$ cat src/rtl/ttt_game_core_param.sv
// NxN tic-tac-toe core: keypad move capture, board register, per-turn BCD
// countdown with forfeit on timeout, and win/draw detection.
module ttt_game_core_param #(
  parameter int unsigned N             = 3,
  parameter int unsigned WIN_LEN       = 3,
  parameter int unsigned TURN_SECS     = 15,
  parameter int unsigned TICKS_PER_SEC = 10
) (
  input  logic               clock,
  input  logic               rst,
  input  logic               key_valid,
  input  logic [3:0]         key_code,
  input  logic               new_game,
  output logic [2*N*N-1:0]   board,
  output logic [1:0]         game_state,
  output logic               whos_turn,
  output logic [3:0]         time_tens,
  output logic [3:0]         time_ones,
  output logic [4:0]         move_count
);

  localparam int unsigned CELLS     = N * N;
  localparam int unsigned TW        = (TICKS_PER_SEC > 1) ? $clog2(TICKS_PER_SEC) : 1;
  localparam logic [TW-1:0] TICK_MAX  = TW'(TICKS_PER_SEC - 1);
  localparam logic [3:0]    TENS_INIT = 4'(TURN_SECS / 10);
  localparam logic [3:0]    ONES_INIT = 4'(TURN_SECS % 10);
  localparam logic [4:0]    CELLS_5   = 5'(CELLS);

  typedef enum logic [1:0] {PLAY, CHECK, OVER} state_t;

  state_t          state;
  logic [TW-1:0]   tick;
  logic [1:0]      mark;
  logic            cell_free;
  logic            key_ok;
  logic            win;
  logic [2*N*N-1:0] board_next;

  assign mark = {whos_turn, ~whos_turn};

  always_comb begin
    cell_free  = 1'b0;
    board_next = board;
    for (int unsigned i = 0; i < CELLS; i++) begin
      if (key_code == 4'(i)) begin
        cell_free               = (board[2*i +: 2] == 2'b00);
        board_next[2*i +: 2]    = mark;
      end
    end
    key_ok = key_valid && ({1'b0, key_code} < CELLS_5) && cell_free;
  end

  // True when WIN_LEN cells starting at 'start', spaced by 'step', all hold m.
  function automatic logic run_at(input logic [2*N*N-1:0] b, input logic [1:0] m,
                                  input int unsigned start, input int unsigned step);
    logic all_m;
    all_m = 1'b1;
    for (int unsigned k = 0; k < WIN_LEN; k++) begin
      if (b[2*(start + k*step) +: 2] != m) all_m = 1'b0;
    end
    return all_m;
  endfunction

  // Scanning every run for the mover's mark is equivalent to scanning runs
  // through the last cell: any earlier complete run would already have ended the game.
  always_comb begin
    win = 1'b0;
    for (int unsigned r = 0; r < N; r++) begin
      for (int unsigned c = 0; c < N; c++) begin
        if (c + WIN_LEN <= N && run_at(board, mark, r*N + c, 1)) win = 1'b1;
        if (r + WIN_LEN <= N && run_at(board, mark, r*N + c, N)) win = 1'b1;
        if (r + WIN_LEN <= N && c + WIN_LEN <= N && run_at(board, mark, r*N + c, N + 1))
          win = 1'b1;
        if (r + WIN_LEN <= N && c + 1 >= WIN_LEN && run_at(board, mark, r*N + c, N - 1))
          win = 1'b1;
      end
    end
  end

  always_ff @(posedge clock or negedge rst) begin
    if (!rst) begin
      state      <= PLAY;
      board      <= '0;
      game_state <= 2'b00;
      whos_turn  <= 1'b0;
      move_count <= '0;
      time_tens  <= TENS_INIT;
      time_ones  <= ONES_INIT;
      tick       <= '0;
    end else if (new_game) begin
      state      <= PLAY;
      board      <= '0;
      game_state <= 2'b00;
      whos_turn  <= 1'b0;
      move_count <= '0;
      time_tens  <= TENS_INIT;
      time_ones  <= ONES_INIT;
      tick       <= '0;
    end else begin
      case (state)
        PLAY: begin
          if (key_ok) begin
            board      <= board_next;
            move_count <= move_count + 5'd1;
            state      <= CHECK;
          end else if (tick == TICK_MAX) begin
            tick <= '0;
            if (time_tens == 4'd0 && time_ones == 4'd0) begin
              whos_turn <= ~whos_turn;
              time_tens <= TENS_INIT;
              time_ones <= ONES_INIT;
            end else if (time_ones == 4'd0) begin
              time_ones <= 4'd9;
              time_tens <= time_tens - 4'd1;
            end else begin
              time_ones <= time_ones - 4'd1;
            end
          end else begin
            tick <= tick + TW'(1);
          end
        end
        CHECK: begin
          if (win) begin
            game_state <= mark;
            state      <= OVER;
          end else if (move_count == CELLS_5) begin
            game_state <= 2'b11;
            state      <= OVER;
          end else begin
            whos_turn <= ~whos_turn;
            time_tens <= TENS_INIT;
            time_ones <= ONES_INIT;
            tick      <= '0;
            state     <= PLAY;
          end
        end
        default: state <= OVER;
      endcase
    end
  end

endmodule

$ cat config.mk
export PLATFORM = asap7
export DESIGN_NAME = ttt_game_core_param
export DESIGN_NICKNAME = d
export VERILOG_FILES = /design/src/rtl/ttt_game_core_param.sv
export SDC_FILE = /design/constraint.sdc
export NUM_CORES = 1
export LEC_CHECK = 0
export BUFFER_PORTS_ARGS = -buffer_cell BUFx2_ASAP7_75t_R
export CELL_PAD_IN_SITES_DETAIL_PLACEMENT = 0
export CELL_PAD_IN_SITES_GLOBAL_PLACEMENT = 1
export CORE_ASPECT_RATIO = 0.6
export CORE_UTILIZATION = 45
export CORNER = BC
export CTS_CLUSTER_SIZE = 12
export DETAILED_ROUTE_END_ITERATION = 10
export HOLD_SLACK_MARGIN = 3.0
export PLACE_DENSITY_LB_ADDON = 0.1
export SLEW_MARGIN = 0
export SYNTH_ARGS = -nofsm -noshare
export SYNTH_HDL_FRONTEND = slang
export SYNTH_SLANG_ARGS = --single-unit
$ cat constraint.sdc
# times in ps, capacitances in fF
create_clock -name clock -period 570 [get_ports clock]
set_clock_uncertainty 15 [all_clocks]
set_input_delay 28.5 -clock clock [delete_from_list [all_inputs] [get_ports clock]]
set_output_delay 28.5 -clock clock [all_outputs]
set_load 2 [all_outputs]
==> results.md, run 1 <==
- Total GRT Usage: around 8.5%
- # fillers: roughly 470
- Internal Pwr Total: around 110 µW
- ANT nets after route: 0
- Final Instance Count excl. Fillers: around 420
- Cell taking the most area after synthesis: DFFASRHQNx1
- DP Cell Count: 407
- Number of DRC markers in iteration 0: 80
- H-tree Lvls: 2
- Port Buf Inserts: just over 40
- First-pass GRT wire length: 1382 µm
- Max cap viols: 0
- Power share of the combinational group: 26.1%
- Most frequent cells in the layout: INVx1 (48), BUFx2 (44), DFFASRHQNx1 (40), TIEHIx1 (40), OR3x1 (26)
- Seq pwr share: 42.2%
- Peak VDD IR: 1.114 mV
- Synth top area share: between 30% and 40%
- DR DRC count: 0
- RSZ-0062 raised after global routing: false
- Final setup fails: 0
- Rows: 26
- Power density cells: between 4000 and 5000 mW/mm²
- Seq cells post-synth: 40
- Worst-Margin Slew: around 140 ps
- Pins Over Slew Limit: 0
- Slew HR: 56.96%
- Core footprint: between 80 and 90 µm²
- Via density per instance: ~7.6
- Max Clk Rate: 2648 MHz
- Crit path required time: 585 ps
- # IOs: 42
- Fin Setup TNS: 0 ps
- Commonest non-fill, non-tap cell in the layout: INVx1
- Area grow syn2layout: 15.32%
- Clock power frac: a little under a third
- Pin count of the biggest net entering global routing: a little over 40
- Total CTS buffers: 5
- Status: completed
- Antenna diode count: 0
- Clock transition at the registers of the reported paths: 18 ps
- Post-CTS setup buffer count: 0
- RD Place Congestion: 0.5932
- Leakage: 21.31 nW
- WL final: 902 µm
- Pre-antenna DRT Iters: 4
- Crit path max fanout: 22
- Setup CP Type: reg -> reg
- # clock sinks: 40
- Endpoints failing hold: 0
- Clock buffer depth: 2
- Synth cell types: 34
- Die X: approximately 14 µm
- Synthesized area per cell: 0.1327 µm²
- Switching share of power: 40.34%
- Yosys warning total: 1
- Arrival time worst endpoint: roughly 390 ps
- Share of post-route cells with drive strength above 1: between 20% and 30%
- Critical Path Start Type: flip-flop
- Routed vias: 3176
- Seq/Total Area, Yosys: 39.54%
- Worst Setup End Kind: flip-flop
- Synth Cell Area: around 38 µm²
- Clock Latency Late Sink: around 43 ps
- Avg WL per Cell: ~2.2 µm
- Psw: approximately 75 µW
- Fin crit share: 66.26%
- Cell count after synthesis: 289
- Vias in the first global route: 2623
- CTS tree: done
- HPWL after DPL: 655.9 µm
- Die ar.: about 130 µm²
- Starting Density: between 40% and 50%
- HP Class: in -> async
- Total grt overflow: 0
- Clock Root Buffer: BUFx4
- Die extent in y: between 9 and 10 µm
- Final nets: 373
- Crit path time final: 377.7 ps
- Synth top area cells: DFFASRHQNx1 (40%), OR3x1 (5.9%), INVx1 (5.5%)
## registers in the layout (all words and copies together) (netlist names)
signal      cells
board          18
time_tens       4
whos_turn       1
game_state      2
state           2
time_ones       4
tick            4
move_count      5
## metal layers
metal	track usage, %	part of all wire (%)	vias up	routed length [µm]
M7	0	0	-	0
M6	0	0	0	0
M5	2.029	2.5	0	23
M4	3.148	13	31	117
M3	12.15	38	246	346
M2	25.04	46	1759	415
M1	-	-	1140	-
## cell usage after synthesis (all sizes together)
cell,n
INV,48
DFFASRHQN,40
OR3,27
AND3,19
AO21,17
BUF,14
AOI21,13
OR5,11
AND2,10
AND4,10
NAND2,10
NOR2,10
OR4,9
OA21,8
AO22,7
AOI211,7
XNOR2,6
OAI21,5
AND5,4
OR2,3
AO221,2
AO32,2
AOI221,2
AO222,1
AO31,1
OA211,1
TIEHI,1
XOR2,1
## power groups by stage
stage	registers [mW]	clock network [mW]	logic, mW
after floorplan	0.0763	0	0.0439
after global placement	0.0804	0	0.0478
after detailed placement	0.0805	0	0.0479
after CTS	0.0786	0.0608	0.0485
after global routing	0.0791	0.0633	0.0509
final	0.0787	0.0592	0.0488
## final timing paths
kind                            cells past startpoint       endpoint    startpoint  slack, ps
max in group asynchronous                           2   time_tens[0]           rst        475
worst min register to register                      1   time_ones[3]  time_ones[3]         25
worst min-delay path                                2  move_count[4]           rst          5
worst max-delay path                                7        tick[2]     whos_turn        192
min in group clock                                  2       board[8]      new_game          7
worst max register to register                      7        tick[2]     whos_turn        192
## worst max-delay path, stage by stage, from the launching register on
cell         delay (ps)
DFFASRHQNx1          92
INVx1                74
OR3x1                41
AO22x1               21
AO32x1               22
AND4x1               31
AOI211x1             27
AO221x1              27
## kinds of logic after synthesis
group                     Yosys count  share of synthesized area, %
AOI/OAI and AO/OA                  66                         20.87
xor gates and xnor gates            7                         2.928
buffers and inverters              62                         8.631
DFF                                40                         39.54
other                               1                        0.1141
and+or+nand+nor                   113                         27.91
## final cells by class
type	count	area [µm²]	area share [%]
multi-input cells	186	19.83	44.84
flip-flops and latches	40	15.16	34.29
repair buffers	44	3.208	7.254
inverters	48	2.100	4.748
tie cells	40	1.750	3.956
well taps	52	1.516	3.429
clock buffers	5	0.5103	1.154
clock inverters	2	0.1458	0.3297
## per-stage QoR
step	setup slack [ps]	hold slack, ps	power [mW]	cell area, µm²	util [%]
2_1_floorplan	328.4	-12.29	0.1202	40.05	-
3_5_place_dp	206.7	25.41	0.1283	43.35	51.98
6_report	192.3	5.370	0.1866	44.22	53.02
3_3_place_gp	211.5	25.12	0.1282	43.35	51.98
5_1_grt	181.7	7.108	0.1933	44.22	53.02
4_1_cts	202.9	6.801	0.1879	44.22	53.02
## what timing repair did
| action | in CTS | in global routing |
|---|---|---|
| endpoints found under the setup margin | 0 | 0 |
| endpoints found under the hold margin | 41 | 0 |
| hold buffers | 3 | 0 |
| gates resized for setup | 0 | 0 |
Power figures use the tool's default switching activity.
==> run 2, diff against run 1 <==
Settings changed: ABC_AREA set to 1, CORE_UTILIZATION 45 to 42.
Clock period 570 ps to 330 ps, I/O delays scaled along.
==> results.md, run 2 <==
- Cell taking the most area after synthesis: DFFASRHQNx1
- Endpoints failing hold: 0 (unchanged)
- Pre-antenna DRT Iters: 2 (-2)
- Commonest cells in the netlist: OAI21x1 (63), INVx1 (60), DFFASRHQNx1 (40)
- Leakage: 25.60 nW (+20%)
- Max cap viols: 0 (unchanged)
- Critical Path Start Type: flip-flop
- Synth Cell Area: 43.78 µm² (+14%)
- Seq/Total Area, Yosys: 34.63% (-4.9 points)
- Power density cells: 11390 mW/mm² (+170%)
- WL final: 979 µm (+8.5%)
- Crit-path slowest cell: DFFASRHQNx1
- Clock power frac: 20.8% (-11 points)
- Area grow syn2layout: 16.65%
- Port Buf Inserts: 41 (unchanged)
- Final setup fails: 0 (unchanged)
- # IOs: 42 (unchanged)
- Seq cells post-synth: 40 (unchanged)
- # clock sinks: 40 (unchanged)
- Cell count after synthesis: 348 (+20%)
- Delay of the slowest critical-path stage: 55 ps (-37 ps)
- Fin Setup TNS: 0 ps (unchanged)
- Reg with most FFs: board
- Max reg flops: 18 (unchanged)
- HPWL after DPL: 757.3 µm (+15%)
- Clock buffer depth: 2 (unchanged)
- Arrival time worst endpoint: 317 ps (-76 ps)
- Top-count cell post-synth: OAI21x1
- Crit path time final: 292.7 ps (-84.98 ps)
- Yosys warning total: 1 (unchanged)
- Commonest non-fill, non-tap cell in the layout: OAI21x1
- Crit path max fanout: 15 (-32%)
- Fin crit share: 88.69% (+22 points)
- Avg WL per Cell: 1.966 µm (-9.1%)
- RSZ-0062 raised after global routing: false
- HP Class: in -> reg
- H-tree Lvls: 2 (unchanged)
- Status: completed
- Starting Density: 44.14% (-1.8 points)
- Die X: 15.18 µm (+9.1%)
- Switching share of power: 46.43% (+6.1 points)
- Max Clk Rate: 3417 MHz (+29%)
- Pins Over Slew Limit: 0 (unchanged)
- Number of DRC markers in iteration 0: 72 (-10%)
- Peak VDD IR: 3.172 mV (+180%)
- Top FF cell, synth: DFFASRHQNx1
- Internal Pwr Total: 311.6 µW (+180%)
- Slew HR: 72.16% (+15 points)
- Synthesized area per cell: 0.1258 µm² (-5.2%)
- Die ar.: 150.4 µm² (+18%)
- Pin count of the biggest net entering global routing: 27 (-34%)
- Psw: 270.0 µW (+260%)
- Antenna diode count: 0 (unchanged)
- Die extent in y: 9.909 µm (+8.3%)
- Total grt overflow: 0 (unchanged)
- Total CTS buffers: 5 (unchanged)
- Hold_sp: key_code[2]
- Synth top area cells: DFFASRHQNx1 (35%), OAI21x1 (17%), NAND2x1 (7.8%)
- First-pass GRT wire length: 1548 µm (+12%)
- Asr flop ratio synth: 100.0% (unchanged)
- Critical path's top delay family: simple AND/OR/NAND/NOR gates
- Rows: 28 (+7.7%)
- Share of post-route cells with drive strength above 1: 21.49% (-2.1 points)
- Final nets: 450 (+21%)
- Overall power: 581.6 µW (+210%)
- PostCTS Resize Cnt: 0 (unchanged)
- Synth top area share: 34.63% (-4.9 points)
- Vias in the first global route: 2900 (+11%)
- Crit-path cells: NAND2x1 > OR4x1 > NAND3x1 > NOR2x1 > AOI21x1 > NAND2x2 > INVx3 > OAI21x1 > BUFx3 > NAND3x1 > NAND2x1
- Worst-Margin Slew: 89.10 ps (-48.62 ps)
- Routed vias: 3357 (+5.7%)
- RD Place Congestion: 0.6188 (+4.3%)
- Via density per instance: 6.741 (-11%)
- ANT nets after route: 0 (unchanged)
- Post-CTS setup buffer count: 0 (unchanged)
- DR DRC count: 0 (unchanged)
- Seq pwr share: 30.0% (-12 points)
- CTS tree: done
- Power share of the combinational group: 49.2% (+23 points)
- Hold_buf cts: 13 (+10)
- Setup crit start: board[11]
- Most frequent cells in the layout: OAI21x1 (63), INVx1 (60), BUFx2 (55)
- Clock Root Buffer: BUFx4
- Clock transition at the registers of the reported paths: 18 ps (about the same)
- Worst Setup End Kind: flip-flop
- Crit path buf inv count: 2 (+1)
- Crit path required time: 354 ps (-231 ps)
- Core footprint: 99.20 µm² (+19%)
- Clock Latency Late Sink: 42 ps (about the same)
- R2r startpoint: board[11]
- Setup CP Type: reg -> reg
- Top flop regs: board (18), move_count (5)
- Synth cell types: 29 (-15%)
- Total GRT Usage: 8.240% (-0.28 points)
run 2: path summary, 6_finish.rpt:
check | depth (start not counted) | endpoint | slack (ps)
max | 11 | time_ones[0] | 37
min | 5 | board[17] | 8
max reg2reg | 11 | time_ones[0] | 37
min reg2reg | 1 | game_state[1] | 23
max in group asynchronous | 7 | tick[2] | 226
min in group asynchronous | 6 | time_ones[0] | 11
run 2: through the flow:
step / std cells / hold WS (ps) / instance area, µm² / setup WS, ps / util [%]
2_1_floorplan: 387 / -24.29 / 45.49 / 59.39 / -
3_3_place_gp: 478 / 23.00 / 49.31 / 46.73 / 49.71
3_5_place_dp: 478 / 23.11 / 49.31 / 45.28 / 49.71
4_1_cts: 498 / 6.436 / 51.07 / 42.33 / 51.48
5_1_grt: 498 / 7.933 / 51.07 / 30.16 / 51.48
6_report: 498 / 7.722 / 51.07 / 37.31 / 51.48
run 2: per-layer routing:
metal  vias up  wire [µm]  global-route usage [%]
M4          27        119                   3.062
M1        1264          -                       -
M7           -          0                       0
M2        1846        497                   25.08
M5           0         21                   1.369
M3         220        341                   11.38
M6           0          0                       0
run 2: power groups by stage:
stage	Sequential [mW]	Combinational [mW]	Clock, mW
2_1_floorplan	0.174	0.244	0
3_3_place_gp	0.178	0.283	0
3_5_place_dp	0.178	0.284	0
4_1_cts	0.175	0.288	0.123
5_1_grt	0.177	0.302	0.128
6_report	0.175	0.286	0.121
run 2: cell type report:
cell class,instances,area (µm²)
tie,40,1.750
sequential,40,15.16
timing repair buffer,57,4.199
fill,576,48.13
multi-input combinational,233,24.54
tap,56,1.633
inverter,65,2.974
clock buffer,7,0.8165
run 2: worst min-delay path: cells and delay by family:
| family | cells | cell delay [ps] |
|---|---|---|
| compound gates | 1 | 7 |
| simple gates | 3 | 42 |
| buf+inv | 1 | 12 |
run 2: cells by family after synthesis:
logic type	Yosys count	synth area share, %
AND/OR/NAND/NOR	133	30.37
AO/OA/AOI/OAI	97	24.58
buffers and inverters	74	9.224
flip-flops	40	34.63
XOR/XNOR	3	1.099
other	1	0.09990
==> run 3, diff against run 2 <==
Settings changed: BUFFER_PORTS_ARGS -buffer_cell BUFx2_ASAP7_75t_R to -buffer_cell BUFx3_ASAP7_75t_R.
==> results.md, run 3 (synthesis results as in run 2) <==
- H-tree Lvls: 2 (unchanged)
- HPWL after DPL: 763.6 µm (+0.83%)
- # clock sinks: 40 (unchanged)
- Status: completed
- Pins Over Slew Limit: 0 (unchanged)
- First-pass GRT wire length: 1507 µm (-2.6%)
- Power density cells: 11460 mW/mm² (+0.59%)
- Post-CTS setup buffer count: 0 (unchanged)
- Commonest non-fill, non-tap cell in the layout: OAI21x1
- Reg with most FFs: board
- Overall power: 588.7 µW (+1.2%)
- Area grow syn2layout: 17.38%
- Leakage: 26.56 nW (+3.7%)
- CTS tree: done
- Post-route cell area: 51.39 µm² (+0.63%)
- Core footprint: 99.20 µm² (unchanged)
- Share of post-route cells with drive strength above 1: 20.96% (-0.54 points)
- Clock Latency Late Sink: 43 ps (about the same)
- ANT nets after route: 0 (unchanged)
- Avg WL per Cell: 1.943 µm (-1.1%)
- Clock Root Buffer: BUFx4
- Die extent in y: 9.909 µm (unchanged)
- Multi-input logic area: 24.54 µm² (unchanged)
- Arrival time worst endpoint: 321 ps (+4 ps)
- Clock buffer depth: 2 (unchanged)
- WL final: 962 µm (-1.7%)
- Number of DRC markers in iteration 0: 55 (-24%)
- Worst Reg-to-Reg Cells: 11 (unchanged)
- Worst-Margin Slew: 143.1 ps (+54.00 ps)
- Final nets: 446 (-0.89%)
- Routed vias: 3293 (-1.9%)
- # fillers: 580 (+0.69%)
- Post-DP Area: 49.91 µm² (+1.2%)
- Peak VDD IR: 2.356 mV (-26%)
- Total GRT Usage: 8.027% (-0.21 points)
- Total CTS buffers: 5 (unchanged)
- Max cap viols: 0 (unchanged)
- Critical Path Start Type: flip-flop
- Total grt overflow: 0 (unchanged)
- RSZ-0062 raised after global routing: false
- Top flop regs: board (18), move_count (5)
- Pin count of the biggest net entering global routing: 41 (+52%)
- Max reg flops: 18 (unchanged)
- Fin Setup TNS: 0 ps (unchanged)
- Starting Density: 44.14% (unchanged)
- Slew HR: 55.28% (-17 points)
- DR DRC count: 0 (unchanged)
- Port Buf Inserts: 41 (unchanged)
- Fin crit share: 90.25% (+1.6 points)
- Crit path max fanout: 15 (unchanged)
- Most frequent cells in the layout: OAI21x1 (63), INVx1 (60), BUFx3 (44)
- Pre-antenna DRT Iters: 3 (+1)
- Hold_buf cts: 9 (-4)
- Setup CP Type: reg -> reg
- RD Place Congestion: 0.5995 (-3.1%)
- Crit path required time: 353 ps (about the same)
- Setup crit start: board[11]
- R2r startpoint: board[11]
- Final setup fails: 0 (unchanged)
- Crit path time final: 297.8 ps (+5.130 ps)
- R2R Setup Slk: 32 ps (-5 ps)
- Clock transition at the registers of the reported paths: 18 ps (about the same)
- Die ar.: 150.4 µm² (unchanged)
- Die X: 15.18 µm (unchanged)
- FF-to-FF End: time_tens[1]
- Vias in the first global route: 2833 (-2.3%)
- Max Clk Rate: 3358 MHz (-1.7%)
- Antenna diode count: 0 (unchanged)
- Via density per instance: 6.653 (-1.3%)
- Rows: 28 (unchanged)
- Worst Setup End Kind: flip-flop
- Register Area: 15.16 µm² (unchanged)
- # IOs: 42 (unchanged)
- Endpoints failing hold: 0 (unchanged)
- Crit path to: time_tens[1]
- HP Class: in -> async
- PostCTS Resize Cnt: 0 (unchanged)
run 3: cell types whose count changed in the layout (fill, tap and decap cells not counted), sizes merged:
cell	before	now
BUF	64	61
run 3: worst min path at each step:
| stage | start | endpoint | slack (ps) |
|---|---|---|---|
| 3_3_place_gp | rst | time_tens[1] | 20 |
| 2_1_floorplan | rst | time_ones[0] | -24 |
| 3_5_place_dp | rst | move_count[1] | 18 |
| 5_1_grt | rst | move_count[1] | 7 |
| 6_report | rst | move_count[1] | 2 |
| 4_1_cts | key_code[2] | board[17] | 5 |
run 3: stage by stage:
stage | std cells | worst slack (ps) | utilization, % | hold slack [ps]
floorplan | 387 | 59.39 | - | -24.29
global placement | 478 | 46.61 | 50.31 | 19.62
detailed placement | 478 | 42.74 | 50.31 | 17.91
CTS | 495 | 39.11 | 51.81 | 4.600
global route | 495 | 25.31 | 51.81 | 7.013
finish | 495 | 32.18 | 51.81 | 2.335
run 3: final cells by class:
type | count | share of cell area, %
Tap cell | 56 | 3.177
Multi-Input combinational cell | 233 | 47.74
Timing Repair Buffer | 53 | 8.766
Tie cell | 40 | 3.404
Sequential cell | 40 | 29.50
Clock buffer | 8 | 1.617
Inverter | 65 | 5.787
run 3: power breakdown:
group / switching (mW) / internal, mW / total (mW)
logic: 0.187 / 0.108 / 0.294
clock network: 0.0614 / 0.0577 / 0.119
registers: 0.0249 / 0.150 / 0.175
total: 0.273 / 0.315 / 0.589
run 3: routing by layer:
metal  global-route usage (%)  vias to the layer above  routed length (µm)  part of all wire [%]
M1                          -                     1257                   -                     -
M5                      1.342                        0                  19                   2.0
M7                          0                        -                   0                     0
M6                          0                        0                   0                     0
M3                      11.57                      198                 359                    37
M4                      2.561                       27                  95                   9.9
M2                      24.29                     1811                 487                    51
run 3: worst max-delay path, cell delays in order, from the launching register on:
cell,delay [ps]
DFFASRHQNx1,56
NAND2x1,16
OR4x1,31
NAND3x1,17
NOR2x1,12
AOI21x1,21
NAND2x2,20
INVx3,23
OAI21x1,9
BUFx3,32
NAND3x1,21
NAND2x1,8
